`config.mk`:
```
export PLATFORM = asap7
export DESIGN_NAME = req_encoder
export DESIGN_NICKNAME = d
export VERILOG_FILES = /design/src/rtl/req_encoder_pkg.sv /design/src/rtl/req_encoder_prio_pick.sv /design/src/rtl/req_encoder.sv
export SDC_FILE = /design/constraint.sdc
export NUM_CORES = 1
export LEC_CHECK = 0
export BUFFER_PORTS_ARGS = -buffer_cell BUFx2_ASAP7_75t_R
export CAP_MARGIN = 15
export CORE_MARGIN = 1
export CORE_UTILIZATION = 35
export CORNER = BC
export CTS_CLUSTER_DIAMETER = 30
export DETAILED_ROUTE_END_ITERATION = 10
export SYNTH_ARGS = -nofsm -noshare
export SYNTH_HDL_FRONTEND = slang
export SYNTH_HIERARCHICAL = 1
export SYNTH_MINIMUM_KEEP_SIZE = 0
export SYNTH_SLANG_ARGS = --single-unit
```
`constraint.sdc`:
```
# times in ps, capacitances in fF
create_clock -name clk -period 177 [get_ports clk]
set_input_delay 35.4 -clock clk [delete_from_list [all_inputs] [get_ports clk]]
set_output_delay 35.4 -clock clk [all_outputs]
set_load 5 [all_outputs]
```
`src/rtl/req_encoder_pkg.sv`:
```
// Shared constants for the request encoder: FSM state codes, default sizes,
// and one-hot/binary conversion helpers.
package req_encoder_pkg;

  localparam logic [0:0] ST_IDLE    = 1'b0;
  localparam logic [0:0] ST_PRESENT = 1'b1;

  localparam int DEF_N = 4;
  localparam int DEF_W = 2;
  localparam int MAX_N = 32;

  function automatic logic [MAX_N-1:0] bin2onehot(input logic [4:0] bin);
    logic [MAX_N-1:0] oh;
    oh = '0;
    oh[bin] = 1'b1;
    return oh;
  endfunction

  // Multi-hot input returns the highest set index.
  function automatic logic [4:0] onehot2bin(input logic [MAX_N-1:0] oh);
    logic [4:0] bin;
    bin = '0;
    for (int i = 0; i < MAX_N; i++) begin
      if (oh[i]) bin = 5'(i);
    end
    return bin;
  endfunction

endpackage

```
`src/rtl/req_encoder_prio_pick.sv`:
```
// Combinational winner search over the pending set, starting at a given index.
// DESCEND=1 walks start-1, start-2, ... (start=0 gives highest-index-first).
module prio_pick
  import req_encoder_pkg::*;
#(
  parameter int N       = DEF_N,
  parameter int W       = DEF_W,
  parameter bit DESCEND = 1'b1
) (
  input  logic [N-1:0] pend,
  input  logic [W-1:0] start,
  output logic [W-1:0] win,
  output logic         any
);

  logic [W-1:0] w_idx;
  logic         w_found;

  // W-bit arithmetic wraps modulo N, which gives the circular search order.
  always_comb begin
    win     = '0;
    w_idx   = '0;
    w_found = 1'b0;
    for (int i = 1; i <= N; i++) begin
      if (DESCEND) w_idx = start - W'(i);
      else         w_idx = start + W'(i - 1);
      if (!w_found && pend[w_idx]) begin
        win     = w_idx;
        w_found = 1'b1;
      end
    end
  end

  assign any = |pend;

endmodule

```
`src/rtl/req_encoder.sv`:
```
// Registered N-to-log2(N) request encoder with valid/ack handshake.
// Build option ROUND_ROBIN_EN selects round-robin instead of highest-index-first.
module req_encoder
  import req_encoder_pkg::*;
#(
  parameter int N = DEF_N,
  parameter int W = DEF_W
) (
  input  logic         clk,
  input  logic         rst,
  input  logic         En,
  input  logic [N-1:0] req,
  input  logic         ack,
  output logic [W-1:0] code,
  output logic         valid,
  output logic [N-1:0] pend,
  output logic [0:0]   o_dbg_state
);

  // Handshake: code is offered while valid=1 and stays stable until the
  // consumer raises ack; the transfer happens on an edge with valid & ack.
  logic [0:0]   r_state;
  logic [W-1:0] r_code;
  logic         r_valid;
  logic [N-1:0] r_pend;

  logic         w_xfer;
  logic [N-1:0] w_clr;
  logic [W-1:0] w_start;
  logic [W-1:0] w_win;
  logic         w_any;

  assign w_xfer = r_valid & ack;
  assign w_clr  = w_xfer ? (N'(1) << r_code) : '0;

`ifdef ROUND_ROBIN_EN
  localparam bit PICK_DESCEND = 1'b0;
  logic [W-1:0] r_rr_ptr;

  always_ff @(posedge clk) begin
    if (rst)         r_rr_ptr <= '0;
    else if (w_xfer) r_rr_ptr <= r_code + W'(1);
  end

  assign w_start = r_rr_ptr;
`else
  localparam bit PICK_DESCEND = 1'b1;
  assign w_start = '0;
`endif

  prio_pick #(.N(N), .W(W), .DESCEND(PICK_DESCEND)) u_pick (
    .pend  (r_pend),
    .start (w_start),
    .win   (w_win),
    .any   (w_any)
  );

  // New requests OR in after the clear, so a re-asserted granted bit survives.
  always_ff @(posedge clk) begin
    if (rst) r_pend <= '0;
    else     r_pend <= (r_pend & ~w_clr) | (En ? req : '0);
  end

  always_ff @(posedge clk) begin
    if (rst) begin
      r_state <= ST_IDLE;
      r_code  <= '0;
      r_valid <= 1'b0;
    end else begin
      case (r_state)
        ST_IDLE: begin
          if (w_any) begin
            r_code  <= w_win;
            r_valid <= 1'b1;
            r_state <= ST_PRESENT;
          end
        end
        ST_PRESENT: begin
          if (ack) begin
            r_valid <= 1'b0;
            r_state <= ST_IDLE;
          end
        end
        default: begin
          r_valid <= 1'b0;
          r_state <= ST_IDLE;
        end
      endcase
    end
  end

  assign code        = r_code;
  assign valid       = r_valid;
  assign pend        = r_pend;
  assign o_dbg_state = r_state;

endmodule
```
==> results.json, run 1 <==
{
  "status": "complete, no violations",
  "clk_pin_slew_worst_paths_ps": 12,
  "whs_ps": 14.8,
  "max_slew.worst_pin.slew_ps": 35.3,
  "die_area_um2": 39.2,
  "boundaryPins": 16,
  "gr-total-overflow": 0,
  "min_from": "rst",
  "placedCellCount": 107,
  "drt-vias-per-instance": 5.10,
  "cp_slowest_stage_delay_ps": 48,
  "hold_viol_final": 0,
  "grt_usage_pct": 5.07,
  "fin_nets": 90,
  "ff_latch_area_um2": 2.33,
  "endpoint_kind": "output pin",
  "synthFlopType": "DFFHQNx1",
  "netlist_top_cells_area": "DFFHQNx1, OA211x2, INVx1",
  "clk_latency_ps": 28,
  "drc": 0,
  "port_buffers": 15,
  "hpwlAfterDp_um": 102,
  "peakVddDrop_mv": 3.98,
  "numCtsBuffers": 3,
  "vias": 561,
  "fp.dieW_um": 6.26,
  "first_global_vias": 544,
  "final_cell_mix": "BUFx2, INVx1, DFFHQNx1, TIELOx1, OA211x2",
  "intPower_mw": 0.134,
  "worst-path-buf-inv": 2,
  "power_frac_clock_pct": 22.8,
  "instances_no_fill": 110,
  "fp-row-count": 15,
  "max_cap_viol_count": 0,
  "routedWlPerCell_um": 1.15,
  "initial_utilization_pct": 37.3,
  "cp_slowest_cell": "DFFHQNx1",
  "ys_seq_elements": 8,
  "grt_max_degree": 8,
  "critPathKind": "reg2out",
  "fin_worst_skew_ps": 1.15,
  "drive_above_1_share_pct": 45.0,
  "area_growth_pct": 39.9,
  "antennaDiodeCount": 0,
  "reg2reg_depth": 5,
  "worst-endpoint-required_ps": 142,
  "dr.pass1.iters": 2,
  "grt_pass1_wl_um": 221,
  "min_period_ps": 147,
  "layout_commonest_cell": "BUFx2",
  "combPwrFrac_pct": 34.3,
  "antenna_left": 0,
  "synth_top_area_share_pct": 36.7,
  "leakagePower_nw": 4.73,
  "pwr-share-seq_pct": 42.9,
  "cts_max_level": 1,
  "cts_tree": "done",
  "slew_headroom_pct": 89.0,
  "cts_resized": 0,
  "synth_cell_types": 16,
  "postSynthAreaPerCell_um2": 0.116,
  "swShare_pct": 34.7,
  "syn-instance-count": 55,
  "start_kind": "flip-flop",
  "multi_input_area_um2": 3.31,
  "slew_violations": 0,
  "coreArea_um2": 17.1,
  "fp.dieH_um": 6.26,
  "hold_class": "in2reg",
  "period_share_pct": 83.0,
  "max_freq_mhz": 6800,
  "fill_cells": 103,
  "gp_congestion": 0.490,
  "r2r_start": "pend[2]$_SDFF_PP0_",
  "synthArstFlopShare_pct": 0,
  "yosys_warnings": 33,
  "rsz0062_at_grt": "no",
  "power_density_nw_per_um2": 23100,
  "holdPathEnd": "o_dbg_state$_SDFF_PP0_",
  "clock_path_buffers": 2,
  "path_delay_family": "flip-flops",
  "cts.sinks": 8,
  "final-setup-viol-count": 0,
  "path_depth": 2,
  "cts_root_buffer": "BUFx2",
  "fin_ws_ps": 30.0,
  "path_cells": "INVx1, BUFx2",
  "p_total_mw": 0.205,
  "dp_slack_ps": 28.3,
  "postCtsSetupRepairBufs": 0,
  "yosys.area.top_type": "DFFHQNx1",
  "fin_tns_setup_ps": 0,
  "regToRegEndpoint": "code[1]$_SDFFE_PP0P_",
  "r2r_setup_slack_ps": 35,
  "drt_iter0_drc": 14,
  "hold_depth": 2,
  "critPathMaxFanout": 6,
  "synth.cell_area_um2": 6.36,
  "hold_buffers": 0,
  "routed_wl_um": 127,
  "ys_seq_area_share_pct": 36.7,
  "p_switching_mw": 0.0711,
  "arrival_ps": 112
}
cell usage after synthesis, types with 2 or more instances:
master	number
INVx2	4
DFFHQNx1	8
INVx1	10
OR4x1	2
NAND2x1	4
OA211x2	6
NOR2x1	2
OA21x2	3
AO21x1	4
AND2x2	4
OR5x1	3
sequential cells by signal, summed over array words and instances (netlist names):
register and cells:
pend 4, valid 1, o_dbg_state 1, code 2
layout make-up:
class / instances / area share [%]
Clock buffer: 3 / 2.46
Inverter: 14 / 7.54
Multi-Input combinational cell: 32 / 37.2
Sequential cell: 8 / 26.2
Tap cell: 30 / 9.84
Tie cell: 7 / 3.44
Timing Repair Buffer: 16 / 13.3
worst register-to-register path, stage delays in order, from the launching register on:
cell and delay [ps]:
DFFHQNx1 36, INVx1 17, OR4x1 34, NAND2x1 20, NAND2x1 8, OA211x2 26
worst max path at each step:
stage,from,end,slack [ps]
2_1_floorplan,pend[0]$_SDFF_PP0_,code[0]$_SDFFE_PP0P_,22
3_3_place_gp,pend[2]$_SDFF_PP0_,code[0]$_SDFFE_PP0P_,31
3_5_place_dp,pend[2]$_SDFF_PP0_,code[1]$_SDFFE_PP0P_,28
4_1_cts,valid$_SDFFE_PP0P_,valid,30
5_1_grt,valid$_SDFFE_PP0P_,valid,24
6_report,valid$_SDFFE_PP0P_,valid,30
through the flow:
stage / cell area [µm²] / util, %
global placement: 8.68 / 50.9
detailed placement: 8.68 / 50.9
CTS: 8.89 / 52.1
finish: 8.89 / 52.1
floorplan: 6.62 / -
global route: 8.89 / 52.1
kinds of logic (layout without fill, tap and decap cells):
logic type             Yosys count  count (layout)  synth area share, %
DFF                              8               8                 36.7
buffers and inverters           14              33                 10.6
other                            1               7                0.688
AOI/OAI and AO/OA               16              16                 28.2
and+or+nand+nor                 16              16                 23.9
layer usage:
metal / global-route usage [%] / routed length, µm
M4: 2.67 / 12
M3: 7.90 / 51
M6: 0 / 0
M2: 9.82 / 49
M7: 0 / 0
M5: 5.23 / 12
power by group through the flow:
stage                     logic [mW]  clock network [mW]  registers (mW)
after global placement        0.0707                   0          0.0900
after CTS                     0.0709              0.0474          0.0880
after floorplan               0.0537                   0          0.0888
final                         0.0705              0.0468          0.0879
after detailed placement      0.0707                   0          0.0899
after global routing          0.0737              0.0508          0.0887
Power figures use the tool's default switching activity.
==> inputs of run 2 (changes only) <==
==> constraint.sdc (replaced) <==
# times in ps, capacitances in fF
create_clock -name clk -period 125 [get_ports clk]
set_input_delay 25 -clock clk [delete_from_list [all_inputs] [get_ports clk]]
set_output_delay 25 -clock clk [all_outputs]
set_load 5 [all_outputs]
==> run 2 against run 1 <==
Net effect: the run now ends with setup timing unresolved; clock power increased by 42%; combinational power increased by 110%; worst hold slack got worse by 10 ps; first-iteration DRC count decreased by 79%; die area unchanged; design area increased by 19%; sequential power increased by 37%.
==> results.json, run 2 (synthesis results as in run 1) <==
{
  "final-setup-viol-count": 7,
  "numCtsBuffers": 3,
  "fin_tns_setup_ps": -35.2,
  "fill_cells": 91,
  "fp.dieH_um": 6.26,
  "boundaryPins": 16,
  "hold_viol_final": 0,
  "power_frac_clock_pct": 20.0,
  "fin_ws_ps": -7.79,
  "routedWlPerCell_um": 1.20,
  "drt_iter0_drc": 3,
  "peakVddDrop_mv": 6.14,
  "fp-row-count": 15,
  "endpoint_kind": "flip-flop",
  "drt-vias-per-instance": 5.17,
  "fp.dieW_um": 6.26,
  "port_buffers": 15,
  "swShare_pct": 33.6,
  "path_cells": "INVx2, OR4x1, NAND2x2, NAND2x1, OA211x2",
  "fin_util_pct": 62.2,
  "area_growth_pct": 67.0,
  "power_density_nw_per_um2": 31300,
  "coreArea_um2": 17.1,
  "p_total_mw": 0.333,
  "antennaDiodeCount": 0,
  "multi_input_area_um2": 3.37,
  "hold_buffers": 0,
  "cts_root_buffer": "BUFx2",
  "violations": "setup timing",
  "grt_usage_pct": 5.47,
  "arrival_ps": 159,
  "die_area_um2": 39.2,
  "combPwrFrac_pct": 43.9,
  "min_period_ps": 133,
  "drive_above_1_share_pct": 57.1,
  "cp_slowest_cell": "DFFHQNx1",
  "antenna_left": 0,
  "final_cell_mix": "BUFx2, BUFx3, BUFx6f, DFFHQNx1",
  "hold_class": "in2reg",
  "r2r_start": "pend[3]$_SDFF_PP0_",
  "max_cap_viol_count": 0,
  "leakagePower_nw": 6.65,
  "grt_pass1_wl_um": 243,
  "worst-endpoint-required_ps": 151,
  "slew_violations": 0,
  "dp_slack_ps": -17.7,
  "min_from": "rst",
  "start_kind": "flip-flop",
  "routed_wl_um": 145,
  "drc": 0,
  "cts_tree": "done",
  "dr.pass1.iters": 2,
  "cp_slowest_stage_delay_ps": 40,
  "first_global_vias": 610,
  "gp_congestion": 0.487,
  "ff_latch_area_um2": 2.33,
  "gr-total-overflow": 0,
  "path_delay_family": "simple AND/OR/NAND/NOR gates",
  "p_switching_mw": 0.112,
  "layout_commonest_cell": "BUFx2",
  "slew_headroom_pct": 90.2,
  "vias": 625,
  "fin_nets": 101,
  "final_cell_area_um2": 10.6,
  "cts.sinks": 8,
  "fin_worst_skew_ps": 1.36,
  "place_area_um2": 9.10,
  "intPower_mw": 0.221,
  "critPathKind": "reg2reg",
  "status": "finished with violations",
  "clock_path_buffers": 2,
  "pwr-share-seq_pct": 36.1,
  "initial_utilization_pct": 37.3,
  "period_share_pct": 106,
  "critPathMaxFanout": 5,
  "clk_latency_ps": 28,
  "grt_max_degree": 8,
  "cts_max_level": 1,
  "largest_register_ffs": 4,
  "rsz0062_at_grt": "yes",
  "worst-path-buf-inv": 1,
  "hpwlAfterDp_um": 110,
  "cp-startpoint": "pend[3]$_SDFF_PP0_",
  "max_freq_mhz": 7530,
  "clk_pin_slew_worst_paths_ps": 12,
  "max_slew.worst_pin.slew_ps": 31.2
}
## run 2: final timing paths
| kind | endpoint | slack [ps] | depth (start not counted) |
|---|---|---|---|
| max | code[0]$_SDFFE_PP0P_ | -8 | 5 |
| min | o_dbg_state$_SDFF_PP0_ | 5 | 2 |
| max reg2reg | code[0]$_SDFFE_PP0P_ | -8 | 5 |
| min reg2reg | pend[2]$_SDFF_PP0_ | 58 | 2 |
## run 2: layout make-up
| cell class | instances | share of cell area, % |
|---|---|---|
| tap | 30 | 8.24 |
| sequential | 8 | 22.0 |
| timing repair buffer | 27 | 26.1 |
| multi-input combinational | 32 | 31.7 |
| inverter | 14 | 7.01 |
| tie | 7 | 2.88 |
| clock buffer | 3 | 2.06 |
## run 2: worst reg2reg max path: stages, from the launching register on
cell      delay (ps)
DFFHQNx1          40
INVx2              8
OR4x1             35
NAND2x2           16
NAND2x1            7
OA211x2           25
## run 2: per-stage QoR
step,hold slack (ps),std cells
after floorplan,21.3,61
after global placement,35.1,111
after detailed placement,35.3,111
after CTS,4.42,120
after global routing,3.85,121
final,4.61,121
## run 2: metal layers
| metal | routed length, µm | vias to the layer above | track usage [%] |
|---|---|---|---|
| M5 | 8 | 0 | 4.16 |
| M3 | 69 | 31 | 10.4 |
| M6 | 0 | 0 | 0 |
| M2 | 53 | 327 | 9.93 |
| M7 | 0 | - | 0 |
| M1 | - | 255 | - |
| M4 | 14 | 12 | 2.67 |
## run 2: power groups by stage
| stage | Combinational (mW) | Clock, mW | Sequential, mW |
|---|---|---|---|
| after floorplan | 0.0764 | 0 | 0.127 |
| after global placement | 0.106 | 0 | 0.129 |
| after detailed placement | 0.106 | 0 | 0.128 |
| after CTS | 0.135 | 0.0672 | 0.120 |
| after global routing | 0.151 | 0.0713 | 0.121 |
| final | 0.146 | 0.0666 | 0.120 |
## run 2: repair_timing
item                                    in CTS  in global routing
endpoints found under the setup margin      11                 10
resized for setup                           16                  9
pin swaps                                    2                  2
setup buffers                                6                  1
==> inputs of run 3 (changes only) <==
--- a/config.mk
+++ b/config.mk
@@ -12,6 +12,7 @@
 export CORNER = BC
 export CTS_CLUSTER_DIAMETER = 30
 export DETAILED_ROUTE_END_ITERATION = 10
+export PLACE_DENSITY = 0.59
 export SYNTH_ARGS = -nofsm -noshare
 export SYNTH_HDL_FRONTEND = slang
 export SYNTH_HIERARCHICAL = 1
==> run 3 against run 2 <==
Net effect: die area unchanged; sequential share of layout area about the same; largest cell class unchanged; highest routed layer unchanged; utilization is 0.34 points higher; the run still ends with setup timing unresolved; sequential power about the same.
==> results.json, run 3 (synthesis results as in run 1) <==
{
  "layout_commonest_cell": "BUFx2",
  "coreArea_um2": 17.1,
  "clk_latency_ps": 28,
  "fin_util_pct": 62.6,
  "cp_slowest_stage_delay_ps": 41,
  "slew_violations": 0,
  "antenna_left": 0,
  "power_density_nw_per_um2": 31300,
  "status": "finished with violations",
  "hold_buffers": 0,
  "pwr-share-seq_pct": 36.2,
  "first_global_vias": 582,
  "fin_nets": 101,
  "cts_tree": "done",
  "hold_class": "in2reg",
  "endpoint_kind": "flip-flop",
  "grt_usage_pct": 5.46,
  "place_area_um2": 9.19,
  "area_growth_pct": 67.9,
  "critPathKind": "reg2reg",
  "drt_iter0_drc": 2,
  "fp.dieH_um": 6.26,
  "boundaryPins": 16,
  "instances_no_fill": 121,
  "worst-endpoint-required_ps": 150,
  "p_switching_mw": 0.112,
  "routed_wl_um": 142,
  "grt_max_degree": 8,
  "hpwlAfterDp_um": 110,
  "clk_pin_slew_worst_paths_ps": 12,
  "fin_worst_skew_ps": 1.80,
  "port_buffers": 15,
  "cts_root_buffer": "BUFx2",
  "largest_register_ffs": 4,
  "combPwrFrac_pct": 44.0,
  "routedWlPerCell_um": 1.17,
  "fin_ws_ps": -11.8,
  "max_slew.worst_pin.slew_ps": 32.2,
  "clock_path_buffers": 2,
  "critPathMaxFanout": 6,
  "initial_utilization_pct": 37.3,
  "numCtsBuffers": 3,
  "vias": 590,
  "path_delay_family": "simple AND/OR/NAND/NOR gates",
  "rsz0062_at_grt": "yes",
  "intPower_mw": 0.222,
  "final_cell_area_um2": 10.7,
  "cp_slowest_cell": "DFFHQNx1",
  "die_area_um2": 39.2,
  "gp_congestion": 0.504,
  "hold_viol_final": 0,
  "drive_above_1_share_pct": 59.3,
  "final-setup-viol-count": 8,
  "power_frac_clock_pct": 19.8,
  "leakagePower_nw": 6.71,
  "drc": 0,
  "fp-row-count": 15,
  "cts.sinks": 8,
  "violations": "setup timing",
  "fp.dieW_um": 6.26,
  "swShare_pct": 33.5,
  "gr-total-overflow": 0,
  "max_freq_mhz": 7310,
  "path_cells": "INVx3, OR4x1, NAND2x2, NAND2x1, OA211x2",
  "peakVddDrop_mv": 6.23,
  "drt-vias-per-instance": 4.88,
  "dr.pass1.iters": 2,
  "slew_headroom_pct": 89.9,
  "period_share_pct": 109,
  "placedCellCount": 112,
  "final_cell_mix": "BUFx2, BUFx6f, BUFx3, INVx2",
  "arrival_ps": 162,
  "worst-path-buf-inv": 1,
  "start_kind": "flip-flop",
  "max_cap_viol_count": 0,
  "min_period_ps": 137,
  "grt_pass1_wl_um": 243,
  "fill_cells": 96,
  "antennaDiodeCount": 0,
  "cts_max_level": 1
}
-- run 3: changes by cell type in the layout (fill, tap and decap cells not counted) --
cell,change
INVx1,-1
BUFx4f,+1
DFFHQNx1,-1
INVx2,+1
BUFx3,-1
DFFHQNx2,+1
-- run 3: path summary, 6_finish.rpt --
path,startpoint,to,slack (ps),cells after the start
worst min-delay path,rst,o_dbg_state$_SDFF_PP0_,5,2
worst min register to register,pend[2]$_SDFF_PP0_,pend[2]$_SDFF_PP0_,59,2
worst max register to register,pend[2]$_SDFF_PP0_,code[0]$_SDFFE_PP0P_,-12,5
worst max-delay path,pend[2]$_SDFF_PP0_,code[0]$_SDFFE_PP0P_,-12,5
-- run 3: repair_timing --
action | 4_1_cts | 5_1_grt
setup buffers | 5 | 1
pin swaps | 3 | 0
gates resized for setup | 16 | 10
endpoints found under the setup margin | 11 | 10
-- run 3: power by group through the flow --
| stage | clock, mW | sequential (mW) | combinational [mW] |
|---|---|---|---|
| after global placement | 0 | 0.129 | 0.107 |
| after CTS | 0.0669 | 0.121 | 0.134 |
| after detailed placement | 0 | 0.129 | 0.107 |
| after global routing | 0.0716 | 0.122 | 0.152 |
| final | 0.0661 | 0.121 | 0.147 |
| after floorplan | 0 | 0.127 | 0.0764 |
-- run 3: per-layer routing --
layer	wire length (µm)	global-route usage, %
M6	0	0
M5	8	3.92
M3	70	10.1
M4	10	3.24
M7	0	0
M2	52	9.87
-- run 3: layout make-up --
cell class,count,area (µm²),share of cell area [%]
well taps,30,0.875,8.20
tie cells,7,0.306,2.87
clock buffers,3,0.219,2.05
inverters,14,0.758,7.10
flip-flops and latches,8,2.35,22.0
repair buffers,27,2.80,26.2
multi-input cells,32,3.37,31.6
-- run 3: metrics by stage --
step	setup TNS, ps	worst slack, ps	power, mW	hold slack (ps)
final	-46.6	-11.8	0.334	5.01
after global routing	-64.8	-13.3	0.345	3.14
after CTS	-52.1	-11.9	0.322	4.67
after detailed placement	-45.6	-18.3	0.235	35.2
after global placement	-40.7	-16.1	0.235	35.1
after floorplan	-53.4	-19.8	0.203	21.3
-- run 3: worst register-to-register path, stage by stage (launching register included) --
cell and delay [ps]:
DFFHQNx1 41, INVx3 11, OR4x1 32, NAND2x2 17, NAND2x1 8, OA211x2 25
